$ cat src/rtl/serial_pkg.sv
// Shared line-level constants and transmitter state encoding for the serial shift-register link.
package serial_pkg;

    typedef enum logic [1:0] {
        IDLE  = 2'd0,
        START = 2'd1,
        DATA  = 2'd2,
        STOP  = 2'd3
    } tx_state_t;

    localparam logic LINE_IDLE   = 1'b1;
    localparam logic START_LEVEL = 1'b0;
    localparam logic STOP_LEVEL  = 1'b1;

endpackage

$ cat src/rtl/bit_timer.sv
// Bit-period timer: counts clk_2 cycles within one bit and flags the last cycle of each period.
module bit_timer #(
    parameter int BIT_CYCLES = 1
) (
    input  logic clk_2,
    input  logic reset,
    input  logic clear,
    output logic tick
);

    localparam int TW = $clog2(BIT_CYCLES + 1);
    localparam logic [TW-1:0] TICK_LAST = TW'(BIT_CYCLES - 1);
    localparam logic [TW-1:0] TICK_ONE  = TW'(1);

    logic [TW-1:0] tick_cnt_reg;
    logic [TW-1:0] tick_cnt_next;

    assign tick = (tick_cnt_reg == TICK_LAST);

    // Wraps at the terminal value so consecutive bits need no explicit restart.
    always_comb begin
        tick_cnt_next = tick_cnt_reg + TICK_ONE;
        if (clear || tick) begin
            tick_cnt_next = '0;
        end
    end

    always_ff @(posedge clk_2) begin
        if (!reset) begin
            tick_cnt_reg <= '0;
        end else begin
            tick_cnt_reg <= tick_cnt_next;
        end
    end

endmodule

$ cat src/rtl/serial_tx_piso.sv
// Framed PISO transmitter: accepts a word on valid/ready and sends start bit, data LSB first, stop bit(s).
module serial_tx_piso
    import serial_pkg::*;
#(
    parameter int NBITS      = 4,
    parameter int STOP_BITS  = 1,
    parameter int BIT_CYCLES = 1
) (
    input  logic             clk_2,
    input  logic             reset,
    input  logic [NBITS-1:0] data_in,
    input  logic             load_valid,
    output logic             load_ready,
    output logic             serial_out,
    output logic             busy,
    output logic             done
);

    localparam int BW = $clog2(NBITS + 1);
    localparam int SW = $clog2(STOP_BITS + 1);
    localparam logic [BW-1:0] BIT_LAST  = BW'(NBITS - 1);
    localparam logic [SW-1:0] STOP_LAST = SW'(STOP_BITS - 1);
    localparam logic [BW-1:0] BIT_ONE   = BW'(1);
    localparam logic [SW-1:0] STOP_ONE  = SW'(1);

    tx_state_t        state_reg, state_next;
    logic [NBITS-1:0] shift_reg, shift_next;
    logic [BW-1:0]    bit_cnt_reg, bit_cnt_next;
    logic [SW-1:0]    stop_cnt_reg, stop_cnt_next;
    logic             serial_out_reg, serial_out_next;
    logic             tick;
    logic             accept;

    bit_timer #(
        .BIT_CYCLES(BIT_CYCLES)
    ) u_bit_timer (
        .clk_2(clk_2),
        .reset(reset),
        .clear(state_reg == IDLE),
        .tick (tick)
    );

    assign load_ready = (state_reg == IDLE);
    assign busy       = (state_reg != IDLE);
    assign done       = (state_reg == STOP) && tick && (stop_cnt_reg == STOP_LAST);
    assign serial_out = serial_out_reg;
    assign accept     = load_valid && load_ready;

    always_comb begin
        state_next    = state_reg;
        shift_next    = shift_reg;
        bit_cnt_next  = bit_cnt_reg;
        stop_cnt_next = stop_cnt_reg;
        unique case (state_reg)
            IDLE: begin
                if (accept) begin
                    shift_next    = data_in;
                    bit_cnt_next  = '0;
                    stop_cnt_next = '0;
                    state_next    = START;
                end
            end
            START: begin
                if (tick) begin
                    state_next = DATA;
                end
            end
            DATA: begin
                if (tick) begin
                    shift_next = shift_reg >> 1;
                    if (bit_cnt_reg == BIT_LAST) begin
                        bit_cnt_next = '0;
                        state_next   = STOP;
                    end else begin
                        bit_cnt_next = bit_cnt_reg + BIT_ONE;
                    end
                end
            end
            STOP: begin
                if (tick) begin
                    if (stop_cnt_reg == STOP_LAST) begin
                        stop_cnt_next = '0;
                        state_next    = IDLE;
                    end else begin
                        stop_cnt_next = stop_cnt_reg + STOP_ONE;
                    end
                end
            end
            default: state_next = IDLE;
        endcase
    end

    // The line level is computed from the upcoming state so the register shows it in that state's first cycle.
    always_comb begin
        serial_out_next = LINE_IDLE;
        unique case (state_next)
            START:   serial_out_next = START_LEVEL;
            DATA:    serial_out_next = shift_next[0];
            STOP:    serial_out_next = STOP_LEVEL;
            default: serial_out_next = LINE_IDLE;
        endcase
    end

    always_ff @(posedge clk_2) begin
        if (!reset) begin
            state_reg      <= IDLE;
            shift_reg      <= '0;
            bit_cnt_reg    <= '0;
            stop_cnt_reg   <= '0;
            serial_out_reg <= LINE_IDLE;
        end else begin
            state_reg      <= state_next;
            shift_reg      <= shift_next;
            bit_cnt_reg    <= bit_cnt_next;
            stop_cnt_reg   <= stop_cnt_next;
            serial_out_reg <= serial_out_next;
        end
    end

endmodule
$ cat config.mk
export PLATFORM = asap7
export DESIGN_NAME = serial_tx_piso
export DESIGN_NICKNAME = d
export VERILOG_FILES = /design/src/rtl/serial_pkg.sv /design/src/rtl/bit_timer.sv /design/src/rtl/serial_tx_piso.sv
export SDC_FILE = /design/constraint.sdc
export NUM_CORES = 1
export LEC_CHECK = 0
export ABC_AREA = 1
export BUFFER_PORTS_ARGS = -buffer_cell BUFx4_ASAP7_75t_R
export CAP_MARGIN = 40
export CORE_AREA = 3 3 8.3 8.5
export CORNER = BC
export CTS_CLUSTER_SIZE = 24
export DETAILED_ROUTE_END_ITERATION = 6
export DIE_AREA = 0 0 11.3 11.5
export GPL_ROUTABILITY_DRIVEN = 0
export PLACE_DENSITY = 0.62
export SYNTH_ARGS = -nofsm -noshare
export SYNTH_HDL_FRONTEND = slang
export SYNTH_SLANG_ARGS = --single-unit
$ cat constraint.sdc
# times in ps, capacitances in fF
create_clock -name clk_2 -period 250 [get_ports clk_2]
set_clock_uncertainty 20 [all_clocks]
set_input_delay 50 -clock clk_2 [delete_from_list [all_inputs] [get_ports clk_2]]
set_output_delay 50 -clock clk_2 [all_outputs]
set_load 0.5 [all_outputs]
# After elaboration in Yosys (flattened, before gate mapping)
# Cells that the tools add are included.
# W data, S select, Z words.
dict set report totals {
  reg_bits 12
  latchBits 0
  ramBits 0
  mem_bits_ro 0
  in_bits 7
  output_inout_bits 4
  word_cells 52
  mem_count 0
}
dict set report classes {
  n_addsub 3
  mul 0
  n_div 0
  n_lt_le_gt_ge 0
  eq_ne 9
  n_shift 0
  muxes 19
  n_bitwise 3
  n_reduce_logical 11
}
# operator count
set ops {}
lappend ops {{$mux W2} 6}
lappend ops {{$mux W3} 3}
lappend ops {{$mux W4} 2}
lappend ops {{$pmux W2 S4} 1}
lappend ops {{$pmux W4 S2} 1}
lappend ops {{$eq A2 B2 Y1 const B} 3}
lappend ops {{$pmux W3 S2} 1}
lappend ops {{$reduce_and A3 Y1} 2}
lappend ops {{$reduce_bool A2 Y1} 3}
lappend ops {{$eq A2 B1 Y1 const B} 2}
lappend ops {{$ne A2 B2 Y1 const B} 2}
lappend ops {{$pmux W1 S2} 2}
lappend ops {{$add A3 B1 Y3 const B} 1}
lappend ops {{$eq A3 B2 Y1 const B} 1}
lappend ops {{$logic_and A1 B1 Y1} 3}
lappend ops {{$mux W1} 3}
lappend ops {{$not A1 Y1} 3}
lappend ops {{$add A1 B1 Y1 const B} 2}
lappend ops {{$logic_not A2 Y1} 1}
lappend ops {{$ne A2 B1 Y1 const B} 1}
lappend ops {{$reduce_or A2 Y1} 1}
lappend ops {{$logic_or A1 B1 Y1} 1}

# Logic depth before layout (Yosys ltp)
# Gate-level depths: netlist of the first run.
dict set report logic_depth {
  word_depth 6
  mapped_depth 8
}

# Cells and area by module
# From an unflattened synthesis of the first run, not the netlist that was laid out.
dict set report hier_totals {
  cells_unflattened 74
  area_unflattened_um2 9.171
}
# module n_inst cells_each area_per_inst_um2 seq_area_each_um2
set by_module_without_submodules {}
lappend by_module_without_submodules {serial_tx_piso 1 72 8.835 2.916}
lappend by_module_without_submodules {bit_timer 1 2 0.335 0.292}

# Worst setup path before layout of the first run
# No wires, ideal clock.
dict set report synth_timing {
  kind {reg-to-reg}
  start {register state_reg[1]}
  end {register bit_cnt_reg[1]}
  setup_time_ps 14.9
  t_arrival_ps 146.0
  required_time_ps 215.1
  slack_ps 69.1
  stages_incl_launch_ff 7
  period_less_slack_ps 180.9
  path_cell_list {DFFHQNx1 -> INVx2 -> NAND3x2 -> INVx2 -> NOR2x2 -> OA21x2 -> AND2x4}
}
dict set report synth_between {
  elab_chain_len 4
}
# element line_no
set synth_rtl {}
lappend synth_rtl {{from (decl)} serial_tx_piso.sv:26} ;# tx_state_t state_reg, state_next;
lappend synth_rtl {{from (signal assigned)} serial_tx_piso.sv:112} ;# state_reg <= state_next;
lappend synth_rtl {{$logic_not A2 Y1} {serial_tx_piso.sv:43, serial_tx_piso.sv:54}}
lappend synth_rtl {{$logic_and A1 B1 Y1} serial_tx_piso.sv:47} ;# assign accept = load_valid && load_ready;
lappend synth_rtl {{$ne A2 B1 Y1 (no line)} -}
lappend synth_rtl {{$reduce_and A3 Y1 (no line)} -}
lappend synth_rtl {{to (signal assigned)} serial_tx_piso.sv:114} ;# bit_cnt_reg <= bit_cnt_next;
lappend synth_rtl {{to (decl)} serial_tx_piso.sv:28} ;# logic [BW-1:0] bit_cnt_reg, bit_cnt_next;
# Parallel ways exist; a longest one is shown, timed or not.
# A chain may end at the register's enable or synchronous reset.

# Worst setup path in the final report of the first run
dict set report layout_timing {
  start {register state_reg[0]}
  end {output port load_ready}
}
dict set report layout_between {
  elab_chain_len 1
}
# element line_no
set layout_rtl {}
lappend layout_rtl {{$logic_not A2 Y1} serial_tx_piso.sv:43} ;# assign load_ready = (state_reg == IDLE);
lappend layout_rtl {{to (decl)} serial_tx_piso.sv:13} ;# output logic load_ready,
# Every way passes these cells.

==> summary.md, run 1 <==
| Metric | Value |
|---|---|
| Final Power | `0.000163 W` |
| Hold path start | `data_in[2]` |
| R2R setup slack | `60 ps` |
| Final WS setup | `35.5 ps` |
| Register clock-pin slew on the reported worst setup and hold paths | `~16 ps` |
| Maximum root-to-sink buffer count | `2` |
| # nets final | `94` |
| Clock sink count | `11` |
| I/O Pins | `11` |
| Final TNS setup | `0 ps` |
| Synth area leader | `DFFHQNx1` |
| Post-DP HPWL | `127 um` |
| Initial core utilization | `0.338` |
| Router iterations before antenna repair | `1` |
| Max FFs per register | `4` |
| RSZ-0062 raised after global routing | `no` |
| Cell Rows | `19` |
| Reg2reg end | `bit_cnt_reg[1]` |
| CP Class | `flip-flop to output port` |
| Die X | `11.3 um` |
| Final Hold Viols | `0` |
| Netlist cell types | `21` |
| Worst Path Required | `between 150 and 200 ps` |
| Post-CTS Setup Bufs | `0` |
| Top area cells in the synthesized netlist | `DFFHQNx1 (35%), NOR2x1 (9.6%), INVx1 (7.2%)` |
| Yosys top cell area share | `0.354` |
| Fin crit period | `215 ps` |
| Synth warnings | `1` |
| Global-route wire length before repair | `245 um` |
| DIE AREA | `between 100 and 150 sq um` |
| RR Startpoint | `state_reg[0]` |
| Fin crit share | `0.858` |
| Die outline height | `11.5 um` |
| Pin count of the biggest net entering global routing | `7` |
| Slew Limit Fails | `0` |
| Share of flip-flops with an asynchronous set or reset | `0` |
| Most common cell in the netlist | `INVx1` |
| CTS Hold Bufs | `0` |
| Via density | `between 4 and 5` |
| Measured slew at the worst slew-check pin | `64.0 ps` |
| Synth top cells by count | `INVx1 (15), DFFHQNx1 (11), NOR2x1 (10), NAND2x1 (7)` |
| Num CTS Buffers | `3` |
| CP Max Fanout | `6` |
| Number of remaining DRC errors | `0` |
| Final wirelength | `146 um` |
| Drt wl/cell | `1.18 um` |
| Syn Nets | `81` |
| Number of global-route vias before repair | `560` |
| R2R cell count | `5` |
| Sequential fraction of the synthesis area | `0.354` |
| Endpoint, Worst Hold | `shift_reg[2]` |
| Maxcap violations | `0` |
| Post-CTS sizing | `0` |
| Post-Syn Area | `9.07 sq um` |
| Root buffer cell | `BUFx2` |
| Register bit total from synthesis | `11` |
| ANT cells | `0` |
| Status | `completed` |
| Max Fclk | `4.66 GHz` |
| Hold Crit Depth | `3` |
| Total number of vias | `562` |
| Fraction of layout cells with a size suffix above 1 | `0.314` |
| Pre-CTS WS | `about 55 ps` |
| H-tree levels | `1` |
| Pleak | `6.38 nW` |
| PortBufs | `10` |
| Worst-Skew Late Latency | `just under 30 ps` |
| CTS tree | `done` |
| Tot GR Track Use | `0.0150` |
| Hold Crit Class | `primary input to flip-flop` |
| Top_reg_cell synth | `DFFHQNx1` |
| CP Launch Type | `flip-flop` |
| Avg Synthesized Cell Area | `roughly 0.12 sq um` |
| Worst path arrival time | `145 ps` |
| PD cells | `between 10,000 and 15,000 nW/um^2` |
| WHS | `18.9 ps` |
| Final setup violation count | `0` |
| DRT antenna net count | `0` |
| Core area | `26.9 sq um` |
| GRT overflow | `0` |
| Synth Instances | `74` |
| CP endpoint kind | `output port` |
| Drt initial violations | `0` |
| Maximum VDD drop | `approximately 0.0034 V` |
| Area grow syn2layout | `23.8%` |
| Slew Limit Headroom | `0.800` |
## layer usage
layer  track usage  vias to the layer above  wire length [um]  part of all wire
M7               0                        -                 0                 0
M6               0                        0                 0                 0
M5         0.00946                        0                 9             0.062
M4          0.0131                        6                17              0.12
M3          0.0210                       13                57              0.39
M2          0.0325                      299                61              0.42
M1               -                      244                 -                 -
## cells by family after synthesis
group                     count (synthesis)  synth area share
other                                     1           0.00482
buffers and inverters                    19             0.114
AOI/OAI and AO/OA                        16             0.204
DFF                                      11             0.354
xor gates and xnor gates                  1            0.0177
and+or+nand+nor                          26             0.305
## report_power, final
group	leakage (nW)	switching, W	total [W]	internal (W)
sequential	1.75	0.00000537	0.0000776	0.0000722
clock	0.174	0.0000231	0.0000444	0.0000212
combinational	4.45	0.0000216	0.0000406	0.0000190
total	6.38	0.0000501	0.000163	0.000112
## critical path, cell delays in order, from the launching register on
cell and delay [ps]:
DFFHQNx1 62, NAND2x2 26, INVx1 8, BUFx4 18
## layout make-up
class | count | area [sq um]
tie cells | 1 | 0.0437
inverters | 17 | 0.773
repair buffers | 10 | 1.02
clock buffers | 4 | 0.292
multi-input cells | 43 | 4.78
fillers | 153 | 15.6
well taps | 38 | 1.11
flip-flops and latches | 11 | 3.21
## stage by stage
step                      instances   util  cell area [sq um]
after global placement          120  0.407               10.9
after floorplan                  74      -               9.07
after detailed placement        120  0.407               10.9
after CTS                       124  0.418               11.2
final                           124  0.418               11.2
after global routing            124  0.418               11.2
## cells in the final DEF, fill, tap and decap left out
| cell type | n |
|---|---|
| INVx1 | 15 |
| NAND3x2 | 1 |
| XNOR2x2 | 1 |
| AND3x1 | 1 |
| AND2x2 | 2 |
| BUFx4 | 10 |
| OA21x2 | 1 |
| NAND2x1 | 7 |
| OA211x2 | 1 |
| DFFHQNx1 | 11 |
| AND2x4 | 2 |
| NOR2x1 | 10 |
| INVx2 | 2 |
| AOI22x1 | 2 |
| TIELOx1 | 1 |
| AOI21x1 | 5 |
| NAND2x2 | 1 |
| BUFx2 | 4 |
| NOR2x2 | 2 |
| OAI21x1 | 5 |
| AO21x1 | 2 |
## worst max-delay path by stage
| stage | depth (start not counted) | from | endpoint |
|---|---|---|---|
| global placement | 5 | state_reg[0] | bit_cnt_reg[2] |
| global route | 3 | state_reg[0] | load_ready |
| floorplan | 6 | state_reg[1] | bit_cnt_reg[1] |
| finish | 3 | state_reg[0] | load_ready |
| CTS | 3 | state_reg[0] | load_ready |
| detailed placement | 5 | state_reg[0] | bit_cnt_reg[1] |
(Power assumes the default switching activity.)
==> inputs of run 2 (changes only) <==
Settings changed: CORE_AREA 3 3 8.3 8.5 to 3 3 7.4 9.7, DIE_AREA 0 0 11.3 11.5 to 0 0 10.4 12.7, PLACE_DENSITY 0.62 to 0.61.
==> run 2 against run 1 <==
Against the previous run:
- worst setup slack worse by 0.094 ps
- clock-buffer cell count unchanged
- register-to-register slack about the same
- first-iteration DRC count unchanged
- global-route usage up 0.058 points
- utilization up 0.41 points
- critical path type unchanged
- largest cell class unchanged
- largest power group unchanged
==> summary.md, run 2 (same netlist as run 1, synthesis figures left out) <==
| Metric | Value |
|---|---|
| Family with the most delay on the worst path | `flip-flops` |
| Measured slew at the worst slew-check pin | `64.3 ps` |
| Max FFs per register | `4` |
| Maxcap violations | `0` |
| GRT overflow | `0` |
| DIE AREA | `between 100 and 150 sq um` |
| Hold path start | `data_in[1]` |
| Post-DP HPWL | `between 100 and 150 um` |
| Drt initial violations | `0` |
| PortBufs | `10` |
| CP Class | `flip-flop to output port` |
| Worst-Skew Late Latency | `a little under 30 ps` |
| Worst path arrival time | `145 ps` |
| Global-route wire length before repair | `around 260 um` |
| H-tree levels | `1` |
| Final Hold Viols | `0` |
| Fin crit period | `215 ps` |
| Fin crit share | `0.859` |
| CP endpoint kind | `output port` |
| Area grow syn2layout | `26.4%` |
| Commonest non-fill, non-tap cell in the layout | `INVx1` |
| Register clock-pin slew on the reported worst setup and hold paths | `between 15 and 20 ps` |
| CTS tree | `done` |
| CTS Hold Bufs | `0` |
| Via density | `4.37` |
| # nets final | `94` |
| Maximum root-to-sink buffer count | `2` |
| Cell Rows | `23` |
| Bufs and invs on worst path | `2` |
| R2R cell count | `5` |
| Endpoint, Worst Hold | `shift_reg[1]` |
| Initial core utilization | `0.334` |
| Drt wl/cell | `between 1 and 1.5 um` |
| DRT antenna net count | `0` |
| Commonest non-fill, non-tap cells in the layout | `INVx1 (15), DFFHQNx1 (11), NOR2x1 (10), BUFx4 (10), NAND2x1 (7)` |
| Multi-input logic area | `4.78 sq um` |
| RR Startpoint | `state_reg[0]` |
| Hold Crit Class | `primary input to flip-flop` |
| Num CTS Buffers | `3` |
| Final cell count without fillers | `132` |
| Pre-CTS WS | `around 55 ps` |
| Largest stage delay, worst path | `62 ps` |
| DP Cell Count | `approximately 130` |
| CP Max Fanout | `6` |
| Critical path, cell by cell | `NAND2x2 > INVx1 > BUFx4` |
| Die outline height | `12.7 um` |
| Slowest stage cell, crit path | `DFFHQNx1` |
| I/O Pins | `11` |
| Slew Limit Fails | `0` |
| Final setup violation count | `0` |
| CP Launch Type | `flip-flop` |
| Post-CTS Setup Bufs | `0` |
| Worst Path Required | `180 ps` |
| Root buffer cell | `BUFx2` |
| Max Fclk | `4.66 GHz` |
| PD cells | `14,200 nW/um^2` |
| ANT cells | `0` |
| Final Power | `0.000162 W` |
| Pleak | `6.38 nW` |
| Final TNS setup | `0 ps` |
| Die X | `10.4 um` |
| Total number of vias | `577` |
| Tot GR Track Use | `0.0156` |
| Final wirelength | `153 um` |
| Number of remaining DRC errors | `0` |
| Number of global-route vias before repair | `roughly 600` |
| RSZ-0062 raised after global routing | `no` |
| Status | `completed` |
| Post-CTS sizing | `0` |
| Core area | `27.2 sq um` |
| Fraction of layout cells with a size suffix above 1 | `0.314` |
| # fillers | `around 160` |
| Final WS setup | `35.4 ps` |
| Pin count of the biggest net entering global routing | `7` |
| Storage cell area | `3.21 sq um` |
| Clock sink count | `11` |
| Maximum VDD drop | `0.00363 V` |
| R2R setup slack | `61 ps` |
| Slew Limit Headroom | `0.799` |
| Reg2reg end | `bit_cnt_reg[1]` |
| Hold Crit Depth | `3` |
| Router iterations before antenna repair | `1` |
## run 2: worst max path at each step
stage | cells past startpoint | startpoint | slack, ps | endpoint
finish | 3 | state_reg[0] | 35 | load_ready
global route | 3 | state_reg[0] | 28 | load_ready
global placement | 5 | state_reg[0] | 57 | bit_cnt_reg[2]
CTS | 3 | state_reg[0] | 34 | load_ready
detailed placement | 5 | state_reg[0] | 55 | bit_cnt_reg[2]
floorplan | 6 | state_reg[1] | 69 | bit_cnt_reg[1]
## run 2: metal layers
layer / up-vias / global-route usage / routed length (um)
M1: 244 / - / -
M2: 299 / 0.0269 / 53
M3: 26 / 0.0284 / 71
M4: 8 / 0.0111 / 16
M5: 0 / 0.0111 / 11
M6: 0 / 0 / 0
M7: - / 0 / 0
## run 2: report_power, final
group | switching [W] | internal, W
registers | 0.00000539 | 0.0000722
logic | 0.0000218 | 0.0000190
clock network | 0.0000229 | 0.0000212
total | 0.0000500 | 0.000112
## run 2: through the flow
step / instance area [sq um] / hold WS (ps) / util
global route: 11.5 / 18.1 / 0.422
floorplan: 9.07 / 24.0 / -
CTS: 11.5 / 18.8 / 0.422
finish: 11.5 / 19.3 / 0.422
detailed placement: 11.2 / 25.8 / 0.411
global placement: 11.2 / 25.8 / 0.411
## run 2: worst min-delay path, stage by stage
cell,delay [ps]
BUFx4,16
AOI22x1,9
AOI21x1,7
## run 2: area by class of cell
| cell class | count | area share |
|---|---|---|
| multi-input combinational | 43 | 0.417 |
| timing repair buffer | 10 | 0.0891 |
| sequential | 11 | 0.280 |
| inverter | 17 | 0.0674 |
| tie | 1 | 0.00382 |
| tap | 46 | 0.117 |
| clock buffer | 4 | 0.0254 |
==> inputs of run 3 (changes only) <==
Settings changed: CORE_AREA 3 3 7.4 9.7 to 3 3 9.3 7.7, DIE_AREA 0 0 10.4 12.7 to 0 0 12.3 10.7, PLACE_DENSITY 0.61 to 0.62.
==> run 3 against run 2 <==
Against the previous run:
- wire length down 7.2%
- worst hold slack worse by 0.21 ps
- largest cell class unchanged
- total power shrank 0.37%
- utilization is 1.3 points lower
==> summary.md, run 3 (same netlist as run 1, synthesis figures left out) <==
| Metric | Value |
|---|---|
| Status | `completed` |
| Num CTS Buffers | `3` |
| CP Launch Type | `flip-flop` |
| Final Hold Viols | `0` |
| Worst-Skew Late Latency | `29 ps` |
| Clock sink count | `11` |
| CTS Hold Bufs | `0` |
| Worst Path Required | `180 ps` |
| CP Max Fanout | `6` |
| DRT antenna net count | `0` |
| Number of global-route vias before repair | `521` |
| H-tree levels | `1` |
| Core area | `27.1 sq um` |
| Wire length on M3 | `45 um` |
| GR M2 Demand/Resource | `0.0324` |
| Number of remaining DRC errors | `0` |
| Global-route wire length before repair | `230 um` |
| Pleak | `6.38 nW` |
| Sequential power share | `0.479` |
| Fraction of layout cells with a size suffix above 1 | `0.314` |
| GRT overflow | `0` |
| CTS tree | `done` |
| Area grow syn2layout | `21.9%` |
| Family with the most delay on the worst path | `flip-flops` |
| # fillers | `about 140` |
| Commonest non-fill, non-tap cells in the layout | `INVx1 (15), DFFHQNx1 (11), NOR2x1 (10), BUFx4 (10), NAND2x1 (7)` |
| Commonest non-fill, non-tap cell in the layout | `INVx1` |
| Fin crit share | `0.860` |
| Clock share of power | `0.270` |
| Worst path arrival time | `145 ps` |
| Final setup violation count | `0` |
| M2 WL | `just over 70 um` |
| CP endpoint kind | `output port` |
| PD cells | `14,600 nW/um^2` |
| Crit. Startpoint | `state_reg[0]` |
| RSZ-0062 raised after global routing | `no` |
| Maxcap violations | `0` |
| Drt initial violations | `21` |
| Fin crit period | `215 ps` |
| Final cell count without fillers | `118` |
| Max Fclk | `4.65 GHz` |
| Cell Rows | `16` |
| Max FFs per register | `4` |
| Share of total power in combinational logic | `0.251` |
| Most Crowded Layer GR | `M2` |
| CP Class | `flip-flop to output port` |
| Initial core utilization | `0.335` |
| Post-CTS Setup Bufs | `0` |
| M3 global-route usage | `0.0193` |
| Post-DP HPWL | `roughly 130 um` |
| M4 usage in global routing | `0.0179` |
| Critical path, cell by cell | `NAND2x2 > INVx1 > BUFx4` |
| Via density | `between 4 and 5` |
| ANT cells | `0` |
| Pin count of the biggest net entering global routing | `7` |
| DP Cell Count | `roughly 110` |
| Maximum root-to-sink buffer count | `2` |
| # nets final | `94` |
| Int Pwr | `0.000112 W` |
| Slew Limit Headroom | `0.800` |
| RR Startpoint | `state_reg[0]` |
| Largest stage delay, worst path | `62 ps` |
| Root buffer cell | `BUFx2` |
| Sw frac | `0.305` |
| Router iterations before antenna repair | `2` |
| Tot GR Track Use | `0.0145` |
| DIE AREA | `~130 sq um` |
| Final wirelength | `142 um` |
| Hold path start | `reset` |
| Die outline height | `10.7 um` |
| DR WL M4 | `23 um` |
| Final TNS setup | `0 ps` |
| Slew Limit Fails | `0` |
| Total number of vias | `540` |
| Slowest stage cell, crit path | `DFFHQNx1` |
| PortBufs | `10` |
| NetSw | `0.0000494 W` |
| Measured slew at the worst slew-check pin | `between 60 and 70 ps` |
| Maximum VDD drop | `0.00174 V` |
| Hold Crit Class | `primary input to flip-flop` |
| I/O Pins | `11` |
| Drt wl/cell | `1.20 um` |
| Bufs and invs on worst path | `2` |
| Post-CTS sizing | `0` |
| Register clock-pin slew on the reported worst setup and hold paths | `15 ps` |
| Die X | `12.3 um` |
==> run 3: cell counts in the layout (fill, tap and decap cells not counted) <==
No cell type changed its count.
==> run 3: worst min-delay path, stage by stage <==
cell     delay, ps
BUFx4           18
OAI21x1          7
INVx1            5
==> run 3: cell type report <==
type	count	area (sq um)	area share
inverter	17	0.773	0.0699
timing repair buffer	10	1.02	0.0923
multi-input combinational	43	4.78	0.433
clock buffer	4	0.292	0.0264
sequential	11	3.21	0.290
tap	32	0.933	0.0844
tie	1	0.0437	0.00396
==> run 3: per-stage QoR <==
stage	area (sq um)	hold WS, ps	power (W)	util	worst slack [ps]
final	11.1	19.1	0.000162	0.408	35.1
after floorplan	9.07	24.0	0.000112	-	69.1
after detailed placement	10.8	25.7	0.000121	0.398	54.3
after global routing	11.1	18.0	0.000167	0.408	28.4
after global placement	10.8	26.0	0.000121	0.398	57.5
after CTS	11.1	18.9	0.000163	0.408	33.6
==> run 3: power by group through the flow <==
| stage | Sequential (W) | Combinational, W | Clock, W |
|---|---|---|---|
| global route | 0.0000779 | 0.0000431 | 0.0000459 |
| detailed placement | 0.0000799 | 0.0000412 | 0 |
| finish | 0.0000776 | 0.0000406 | 0.0000437 |
| CTS | 0.0000777 | 0.0000413 | 0.0000440 |
| floorplan | 0.0000773 | 0.0000343 | 0 |
| global placement | 0.0000798 | 0.0000410 | 0 |
==> run 3: worst paths after layout <==
kind,end,slack (ps),depth (start not counted)
max,load_ready,35,3
min,state_reg[0],19,3
max reg2reg,bit_cnt_reg[1],59,5
min reg2reg,shift_reg[2],26,3
==> run 3: layer usage <==
layer / part of all wire / up-vias
M3: 0.32 / 13
M5: 0.0070 / 0
M4: 0.16 / 4
M6: 0 / 0
M7: 0 / -
M1: - / 244
M2: 0.51 / 279
